`src/rtl/exec_seq_pkg.sv`:
```
// Shared widths, opcode constants, instruction layout and state encoding for exec_seq.
// The HALT state only exists when EXEC_SEQ_BREAK_EN is defined.
package exec_seq_pkg;

   localparam int DATA_W = 16;
   localparam int ADDR_W = 11;

   localparam logic [3:0] OP_ALU_LAST = 4'h9;
   localparam logic [3:0] OP_PCZERO   = 4'h8;
   localparam logic [3:0] OP_PCNZERO  = 4'h9;
   localparam logic [3:0] OP_GOTO     = 4'hA;
   localparam logic [3:0] OP_MOVWF    = 4'hB;
   localparam logic [3:0] ALU_NOP     = 4'hF;

   typedef enum logic [2:0] {
      S_FETCH,
      S_READ,
      S_EXEC,
      S_WRITE
`ifdef EXEC_SEQ_BREAK_EN
      ,
      S_HALT
`endif
   } state_t;

   typedef struct packed {
      logic [3:0]        opcode;
      logic              dest;
      logic [ADDR_W-1:0] addr;
   } instr_t;

   function automatic logic is_alu(input logic [3:0] op);
      return (op <= OP_ALU_LAST);
   endfunction

endpackage

```
`src/rtl/exec_seq.sv`:
```
// Multi-cycle fetch/read/exec/write sequencer in front of an external ALU; owns PC, W and flags.
// Optional breakpoint/HALT support is compiled in with EXEC_SEQ_BREAK_EN.
module exec_seq
   import exec_seq_pkg::*;
(
   input  logic              clk,
   input  logic              rst,
   output logic              imem_req,
   output logic [ADDR_W-1:0] imem_addr,
   input  logic              imem_ack,
   input  logic [DATA_W-1:0] imem_rdata,
   output logic              dmem_req,
   output logic              dmem_we,
   output logic [ADDR_W-1:0] dmem_addr,
   output logic [DATA_W-1:0] dmem_wdata,
   input  logic              dmem_ack,
   input  logic [DATA_W-1:0] dmem_rdata,
   output logic [3:0]        alu_op,
   output logic [DATA_W-1:0] alu_mem,
   output logic [DATA_W-1:0] alu_wreg,
   output logic              alu_carry_in,
   output logic              alu_zero_in,
   input  logic [DATA_W-1:0] alu_result,
   input  logic              alu_carry_out,
   input  logic              alu_zero_out,
   input  logic              alu_pc_skip,
   output logic [ADDR_W-1:0] pc,
   output logic [DATA_W-1:0] w,
   output logic              carry,
   output logic              zero
`ifdef EXEC_SEQ_BREAK_EN
   ,
   input  logic              bp_en,
   input  logic [ADDR_W-1:0] bp_addr,
   input  logic              resume,
   output logic              halted
`endif
);

   state_t            r_state;
   state_t            w_state_nxt;
   instr_t            r_ir;
   logic [ADDR_W-1:0] r_pc;
   logic [DATA_W-1:0] r_w;
   logic              r_carry;
   logic              r_zero;
   logic [DATA_W-1:0] r_operand;
   logic [DATA_W-1:0] r_result;
   logic              r_skip;

   instr_t            w_fetched;
   logic              w_ir_alu;
   logic              w_skip_now;
   logic              w_halt_req;
   logic              w_fetch_done;
   logic [ADDR_W-1:0] w_pc_exec;
   logic [ADDR_W-1:0] w_pc_write;

   assign w_fetched    = instr_t'(imem_rdata);
   assign w_ir_alu     = is_alu(r_ir.opcode);
   assign w_skip_now   = alu_pc_skip && (r_ir.opcode == OP_PCZERO || r_ir.opcode == OP_PCNZERO);
   assign w_fetch_done = (r_state == S_FETCH) && imem_ack && !w_halt_req;
   assign w_pc_exec    = r_pc + ADDR_W'(1) + ADDR_W'(w_skip_now);
   assign w_pc_write   = r_pc + ADDR_W'(1) + ADDR_W'(r_skip);

`ifdef EXEC_SEQ_BREAK_EN
   logic r_bypass;
   logic r_fetch_held;

   // The break decision is only taken before a fetch request has gone out, so a
   // request already on the bus is never withdrawn.
   assign w_halt_req = (r_state == S_FETCH) && bp_en && (r_pc == bp_addr)
                       && !r_bypass && !r_fetch_held;
   assign halted     = (r_state == S_HALT);

   always_ff @(posedge clk or posedge rst) begin
      if (rst) begin
         r_bypass     <= 1'b0;
         r_fetch_held <= 1'b0;
      end else begin
         r_fetch_held <= (r_state == S_FETCH) && !w_halt_req && !imem_ack;
         if (r_state == S_HALT && resume)
            r_bypass <= 1'b1;
         else if (w_fetch_done)
            r_bypass <= 1'b0;
      end
   end
`else
   assign w_halt_req = 1'b0;
`endif

   // NOTE: sequential state uses non-blocking assignments so every flop samples
   // pre-edge values regardless of process evaluation order.
   always_ff @(posedge clk or posedge rst) begin
      if (rst) r_state <= S_FETCH;
      else     r_state <= w_state_nxt;
   end

   // NOTE: w_state_nxt is defaulted before the case so no path leaves it unassigned
   // and no latch is inferred.
   always_comb begin
      w_state_nxt = r_state;
      case (r_state)
         S_FETCH: begin
            if (imem_ack) begin
               if (is_alu(w_fetched.opcode))           w_state_nxt = S_READ;
               else if (w_fetched.opcode == OP_MOVWF) w_state_nxt = S_WRITE;
               else                                   w_state_nxt = S_EXEC;
            end
         end
         S_READ:  if (dmem_ack) w_state_nxt = S_EXEC;
         S_EXEC:  w_state_nxt = (w_ir_alu && r_ir.dest) ? S_WRITE : S_FETCH;
         S_WRITE: if (dmem_ack) w_state_nxt = S_FETCH;
`ifdef EXEC_SEQ_BREAK_EN
         S_HALT:  if (resume) w_state_nxt = S_FETCH;
`endif
         default: w_state_nxt = S_FETCH;
      endcase
`ifdef EXEC_SEQ_BREAK_EN
      if (w_halt_req) w_state_nxt = S_HALT;
`endif
   end

   // Requests are gated by rst so an asserted reset drops them without waiting for a clock.
   always_comb begin
      imem_req = 1'b0;
      dmem_req = 1'b0;
      dmem_we  = 1'b0;
      alu_op   = ALU_NOP;
      if (!rst) begin
         imem_req = (r_state == S_FETCH) && !w_halt_req;
         dmem_req = (r_state == S_READ) || (r_state == S_WRITE);
         dmem_we  = (r_state == S_WRITE);
      end
      if (r_state == S_EXEC && w_ir_alu) alu_op = r_ir.opcode;
   end

   always_ff @(posedge clk or posedge rst) begin
      if (rst) begin
         r_ir      <= '0;
         r_pc      <= '0;
         r_w       <= '0;
         r_carry   <= 1'b0;
         r_zero    <= 1'b0;
         r_operand <= '0;
         r_result  <= '0;
         r_skip    <= 1'b0;
      end else begin
         case (r_state)
            S_FETCH: begin
               if (w_fetch_done) begin
                  r_ir   <= w_fetched;
                  r_skip <= 1'b0;
               end
            end
            S_READ: if (dmem_ack) r_operand <= dmem_rdata;
            S_EXEC: begin
               if (w_ir_alu) begin
                  r_carry <= alu_carry_out;
                  r_zero  <= alu_zero_out;
                  if (r_ir.dest) begin
                     r_result <= alu_result;
                     r_skip   <= w_skip_now;
                  end else begin
                     r_w  <= alu_result;
                     r_pc <= w_pc_exec;
                  end
               end else if (r_ir.opcode == OP_GOTO) begin
                  r_pc <= r_ir.addr;
               end else begin
                  r_pc <= w_pc_exec;
               end
            end
            S_WRITE: if (dmem_ack) r_pc <= w_pc_write;
            default: ;
         endcase
      end
   end

   assign imem_addr    = r_pc;
   assign dmem_addr    = r_ir.addr;
   assign dmem_wdata   = w_ir_alu ? r_result : r_w;
   assign alu_mem      = r_operand;
   assign alu_wreg     = r_w;
   assign alu_carry_in = r_carry;
   assign alu_zero_in  = r_zero;
   assign pc           = r_pc;
   assign w            = r_w;
   assign carry        = r_carry;
   assign zero         = r_zero;

endmodule

```
`config.mk`:
```
export PLATFORM = ihp-sg13g2
export DESIGN_NAME = exec_seq
export DESIGN_NICKNAME = d
export VERILOG_FILES = /design/src/rtl/exec_seq_pkg.sv /design/src/rtl/exec_seq.sv
export SDC_FILE = /design/constraint.sdc
export NUM_CORES = 1
export LEC_CHECK = 0
export ABC_AREA = 1
export BUFFER_PORTS_ARGS = -buffer_cell sg13g2_buf_2
export CAP_MARGIN = 20
export CELL_PAD_IN_SITES_DETAIL_PLACEMENT = 1
export CELL_PAD_IN_SITES_GLOBAL_PLACEMENT = 1
export CORE_MARGIN = 24
export CORE_UTILIZATION = 36
export DETAILED_ROUTE_END_ITERATION = 10
export PLACE_DENSITY = 0.87
export SYNTH_ARGS = -nofsm -noshare
export SYNTH_HDL_FRONTEND = slang
export SYNTH_SLANG_ARGS = --single-unit
```
`constraint.sdc`:
```
create_clock -name clk -period 1.8 [get_ports clk]
set_input_delay 0.18 -clock clk [delete_from_list [all_inputs] [get_ports clk]]
set_output_delay 0.18 -clock clk [all_outputs]
set_load 0.05 [all_outputs]
```
==> results of run 1 <==
==> cell usage after synthesis (all sizes together) <==
cell type,number,area [um2]
nand2,60,468.1
nor2b,5,48.99
xnor2,8,116.1
a221oi,1,14.52
nand3,16,145.2
mux2,40,725.8
a22oi,8,86.79
nor2,58,439.1
inv,58,335.7
a21oi,44,410.1
nor3,15,165.1
xor2,1,14.52
nand4,1,10.89
nand3b,1,12.70
dfrbpq,80,3919
nor4,2,21.77
nand2b,7,63.50
a21o,3,38.10
o21ai,38,344.7
buf,61,479.0
==> metal layers <==
metal   GRT usage [%]  part of all wire [%]  up-vias
Metal1              -                     -     2014
Metal2          19.66                    54     1847
Metal3          11.93                    44       43
Metal4         0.1031                   1.5        0
Metal5              0                     0        -
==> metrics by stage <==
step | total power [mW] | setup WS, ns | cells | util (%) | area [um2]
finish | 10.99 | 0.1707 | 668 | 46.84 | 9914
global route | 11.55 | 0.02752 | 668 | 46.84 | 9914
CTS | 11.08 | 0.1284 | 668 | 46.83 | 9912
detailed placement | 9.108 | 0.2005 | 651 | 43.29 | 9163
global placement | 8.922 | 0.3073 | 651 | 43.29 | 9163
floorplan | 7.671 | 0.02421 | 507 | - | 7860
==> kinds of logic (layout without fill, tap and decap cells) <==
kind of cell / count (synthesis) / in the layout / synth area share [%]
DFF: 80 / 80 / 49.86
xor gates and xnor gates: 9 / 9 / 1.662
AOI/OAI and AO/OA: 94 / 94 / 11.38
muxes: 40 / 40 / 9.234
and+or+nand+nor: 165 / 165 / 17.50
buffers and inverters: 119 / 280 / 10.37
==> how the worst min path moves through the flow <==
| stage | cells after the start | endpoint |
|---|---|---|
| 3_3_place_gp | 2 | r_result[11] |
| 6_report | 3 | dmem_addr[6] |
| 5_1_grt | 2 | alu_mem[6] |
| 3_5_place_dp | 2 | r_result[14] |
| 4_1_cts | 3 | dmem_addr[6] |
| 2_1_floorplan | 2 | r_ir[12] |
==> state kept, by name, indices dropped and copies added, names as in the netlist <==
register	cells
r_ir	5
imem_addr	11
alu_zero_in	1
r_state	2
alu_mem	16
r_result	16
dmem_addr	11
alu_wreg	16
r_skip	1
alu_carry_in	1
==> worst register-to-register path, delay by kind of cell, from the launching register on <==
family / cells / stage delay [ns]
AO/OA/AOI/OAI: 1 / 0.06
flip-flops: 1 / 0.27
AND/OR/NAND/NOR: 10 / 1.15
==> cell type report <==
cell class | instances | area (um2)
clock buffer | 17 | 749.3
inverter | 58 | 335.7
fill | 1493 | 11250
sequential | 80 | 3919
multi-input combinational | 308 | 3126
timing repair buffer | 205 | 1784
==> power groups by stage <==
stage	clock, mW	combinational, mW	sequential, mW
after floorplan	0	3.02	4.65
after global placement	0	4.93	4.00
after detailed placement	0	5.06	4.05
after CTS	1.94	5.10	4.04
after global routing	2.01	5.41	4.13
final	1.91	5.04	4.03
==> run_results.csv, run 1 <==
group,metric,value,unit
clocking,clk_path_buf_depth,2,
critical_path,slowest_stage,"buf_1",
critical_path,worstPathMaxFanout,8,
sta,post-route-period-util,90.52,%
pwr,power-per-cell-area,1108,nW/um2
critical_path,cp_num_cells,6,
critical_path,cp_top_family,"buffers and inverters",
critical_path,crit_top_cell,"buf_1",
critical_path,rr_worst_depth,11,
detailed_routing,metal2Wirelength,11.80,mm
sta,slew_headroom,82.35,%
synth,ys_ff_latch,80,
sta,slew_violations,0,
pwr,p_leak,706.7,nW
sta,hold_violations,0,
synth,synth.distinct_cells,29,
pwr,vdd_drop_max,0.02296,V
floorplanning,die-area,38320,um2
clocking,ctsHoldBuffers,0,
pwr,seqPwrFrac,36.7,%
critical_path,cp-startpoint,"r_ir[15]",
critical_path,startpoint_type,"register",
run,maxCapViolations,0,
layout,mostFrequentLayoutCells,"buf_2, dfrbpq_1, inv_1, nor2_1, nand2_1",
sta,min_period,1.629,ns
synth,avgSynthCellArea,15.50,um2
sta,drv_fanout,1,
clocking,cts_max_level,4,
floorplanning,initial_core_util,37.13,%
layout,final_common_cell,"buf_2",
global_route,grt_pass1_wl,32.77,mm
clocking,cts.clk_slew.worst_paths,0.03,ns
detailed_routing,metal4_length,327,um
sta,rsz0062_at_grt,"no",
floorplanning,die_x,195.8,um
detailed_routing,routed_wl,21.75,mm
synth,synth_fp_nets,562,
synth,synthCells,507,
run_status,violations,"fanout limit",
detailed_routing,antenna_left,0,
clocking,clkSinkCount,80,
sta,hold_ws,0.05997,ns
critical_path,crit_buf_inv,4,
pwr,p_clk_share,17.4,%
global_route,track_usage,7.709,%
global_route,grt_pass1_vias,4278,
floorplanning,die_h,195.8,um
clocking,cts_buffers,17,
clocking,clk_latency,0.30,ns
sta,setup_viol,0,
clocking,cts_tree,"built",
layout,drive_above_1_share,30.84,%
sta,tns,0,ns
detailed_routing,vias,3904,
global_route,antenna_found_initial,0,
placement,place.port_buffers,162,
synth,synthesis.area,7860,um2
critical_path,required,1.62,ns
detailed_routing,drc,0,
floorplanning,io_pins,163,
layout,num_antenna_cells,0,
critical_path,reg2reg_slack,0.18,ns
pwr,p_sw_share,41.64,%
placement,dp_hpwl,17.75,mm
worst_hold_path,hold_class,"in -> reg",
clocking,post_cts_resized,0,
detailed_routing,vias_per_cell,5.844,
critical_path,reg2reg_to,"imem_addr[10]",
detailed_routing,dr.pass1.iters,4,
synth,synth-seq-area-share,49.86,%
floorplanning,rows,38,
detailed_routing,route.metal3.wl,9.624,mm
sta,tightestPinTransition,0.4425,ns
pwr,p_int,6.410,mW
critical_path,endpoint,"dmem_wdata[15]",
pwr,p_sw,4.575,mW
floorplanning,n_tap_cell,0,
synth,yosysWarnings,1,
critical_path,max_stage_delay,0.25,ns
detailed_routing,drt-wirelength-per-cell,32.57,um
critical_path,timing.rr.start,"imem_addr[0]",
global_route,grt_overflow_total,0,
clocking,cts_setup_buffers,0,
layout,area_growth,26.13,%
critical_path,crit_chain,"inv_1, nor2_1, buf_1, buf_1, mux2_1, buf_2",
pwr,p_comb_share,45.9,%
floorplanning,core,21170,um2
critical_path,critPathCaptureType,"output pin",
worst_hold_path,min-delay-start,"imem_rdata[6]",
run_status,status,"finished, violations left",
clocking,clock-root-buffer,"buf_8",
layout,nNetsFinal,725,
global_route,grt_max_degree,17,
critical_path,worstPathArrival,1.45,ns
sta,finClkSkew,0.006219,ns
critical_path,crit_type,"reg -> out",
placement,gp_congestion,0.5775,
detailed_routing,drtIter0Drc,146,
sta,max_freq,613.7,MHz
Power figures use the tool's default switching activity.
==> run 2: changes to the inputs <==
==> constraint.sdc (replaced) <==
create_clock -name clk -period 1.8 [get_ports clk]
set_input_delay 0.27 -clock clk [delete_from_list [all_inputs] [get_ports clk]]
set_output_delay 0.27 -clock clk [all_outputs]
set_load 0.05 [all_outputs]
==> run_results.csv, run 2 (same netlist as run 1, synthesis figures left out) <==
group,metric,value,unit
placement,place.port_buffers,162,
floorplanning,die-area,38320,um2
detailed_routing,drc,0,
global_route,grt_pass1_vias,4223,
global_route,grt_max_degree,17,
sta,tightestPinTransition,0.4864,ns
critical_path,crit_top_cell,"nand2_2",
global_route,antenna_found_initial,0,
detailed_routing,drt-wirelength-per-cell,32.42,um
clocking,clock-root-buffer,"buf_8",
detailed_routing,routed_wl,21.72,mm
layout,postLayoutCoreUtil,46.92,%
pwr,seqPwrFrac,36.5,%
clocking,cts_max_level,4,
sta,max_freq,590.9,MHz
sta,hold_ws,0.1597,ns
detailed_routing,drtIter0Drc,166,
detailed_routing,vias,3950,
critical_path,worstPathMaxFanout,8,
sta,post-route-period-util,94.02,%
critical_path,crit_type,"reg -> reg",
critical_path,slowest_stage,"nand4_1",
sta,drv_fanout,1,
layout,fin_area,9932,um2
floorplanning,core,21170,um2
floorplanning,n_tap_cell,0,
critical_path,max_stage_delay,0.32,ns
clocking,cts_buffers,17,
clocking,cts_setup_buffers,0,
pwr,p_comb_share,46.3,%
critical_path,crit_chain,"nand2_2, nor3_2, nand4_1, nor2_2, nand3_1, nand2_2, nand2_2, nand2_1, nand3_1, nand2_1, a21oi_2",
sta,min_period,1.692,ns
run_status,status,"finished, violations left",
worst_hold_path,hold_depth,3,
sta,slew_violations,0,
global_route,track_usage,7.497,%
placement,dp_hpwl,18.07,mm
sta,tns,0,ns
global_route,grt_pass1_wl,32.13,mm
layout,mostFrequentLayoutCells,"buf_2, dfrbpq_1, nor2_1",
pwr,p_sw,4.586,mW
run,maxCapViolations,0,
floorplanning,die_h,195.8,um
run_status,violations,"fanout limit",
detailed_routing,vias_per_cell,5.896,
global_route,grt_overflow_total,0,
pwr,p_int,6.419,mW
critical_path,critPathCaptureType,"register",
clocking,cts_tree,"built",
worst_hold_path,hold_class,"in -> reg",
layout,multiInputGateArea,3126,um2
pwr,p_leak,696.4,nW
layout,final_common_cell,"buf_2",
layout,num_antenna_cells,0,
floorplanning,rows,38,
clocking,cts.clk_slew.worst_paths,0.03,ns
placement,gp_congestion,0.5826,
pwr,p_sw_share,41.67,%
critical_path,worstPathArrival,1.87,ns
pwr,vdd_drop_max,0.007578,V
critical_path,rr_worst_depth,11,
sta,slew_headroom,80.60,%
layout,nNetsFinal,727,
layout,regArea,3919,um2
critical_path,required,1.97,ns
pwr,p_clk_share,17.2,%
clocking,clkSinkCount,80,
clocking,clk_latency,0.29,ns
clocking,clk_path_buf_depth,2,
sta,rsz0062_at_grt,"no",
critical_path,startpoint_type,"register",
detailed_routing,antenna_left,0,
detailed_routing,dr.pass1.iters,4,
sta,finClkSkew,0.003129,ns
placement,placed_area,9179,um2
pwr,power-per-cell-area,1108,nW/um2
layout,drive_above_1_share,31.04,%
floorplanning,io_pins,163,
sta,setup_viol,0,
floorplanning,die_x,195.8,um
layout,area_growth,26.36,%
sta,hold_violations,0,
floorplanning,initial_core_util,37.13,%
layout,fillers,1510,
-- run 2: worst paths after layout --
path                                     from       endpoint  slack, ns
worst max-delay path             imem_addr[0]  imem_addr[10]       0.11
worst max register to register   imem_addr[0]  imem_addr[10]       0.11
max in group asynchronous                 rst   r_result[12]       1.01
worst min-delay path            imem_rdata[8]   dmem_addr[8]       0.16
min in group asynchronous                 rst   alu_wreg[15]       0.24
worst min register to register   dmem_addr[7]   dmem_addr[7]       0.31
-- run 2: final cells by class --
cell class,instances,area share [%]
multi-input cells,308,31.48
flip-flops and latches,80,39.46
clock buffers,17,7.545
repair buffers,207,18.12
inverters,58,3.398
-- run 2: critical path, delay by kind of cell, from the launching register on --
family | cells | cell delay (ns)
AOI/OAI and AO/OA | 1 | 0.06
and+or+nand+nor | 10 | 1.26
DFF | 1 | 0.27
-- run 2: power by group through the flow --
stage | logic (mW) | registers, mW | clock network, mW
3_3_place_gp | 4.96 | 3.98 | 0
5_1_grt | 5.42 | 4.11 | 2.00
2_1_floorplan | 3.02 | 4.64 | 0
3_5_place_dp | 5.11 | 4.03 | 0
6_report | 5.09 | 4.01 | 1.90
4_1_cts | 5.13 | 4.02 | 1.93
-- run 2: stage by stage --
stage | cells | setup slack (ns) | total power [mW]
after global routing | 670 | 0.003313 | 11.53
after detailed placement | 653 | 0.1696 | 9.136
final | 670 | 0.1076 | 11.01
after CTS | 670 | 0.04127 | 11.08
after floorplan | 507 | 0.2185 | 7.664
after global placement | 653 | 0.2566 | 8.945
-- run 2: layer usage --
metal	wire, um	track usage, %
Metal2	11250	18.38
Metal3	9975	12.17
Metal4	497	0.1145
Metal5	0	0
-- run 2: what timing repair did --
item / in CTS / in global routing
pin swaps: 0 / 0
hold buffers: 0 / 0
resized for setup: 1 / 1
endpoints found under the hold margin: 0 / 0
endpoints found under the setup margin: 8 / 12
gates cloned: 0 / 0
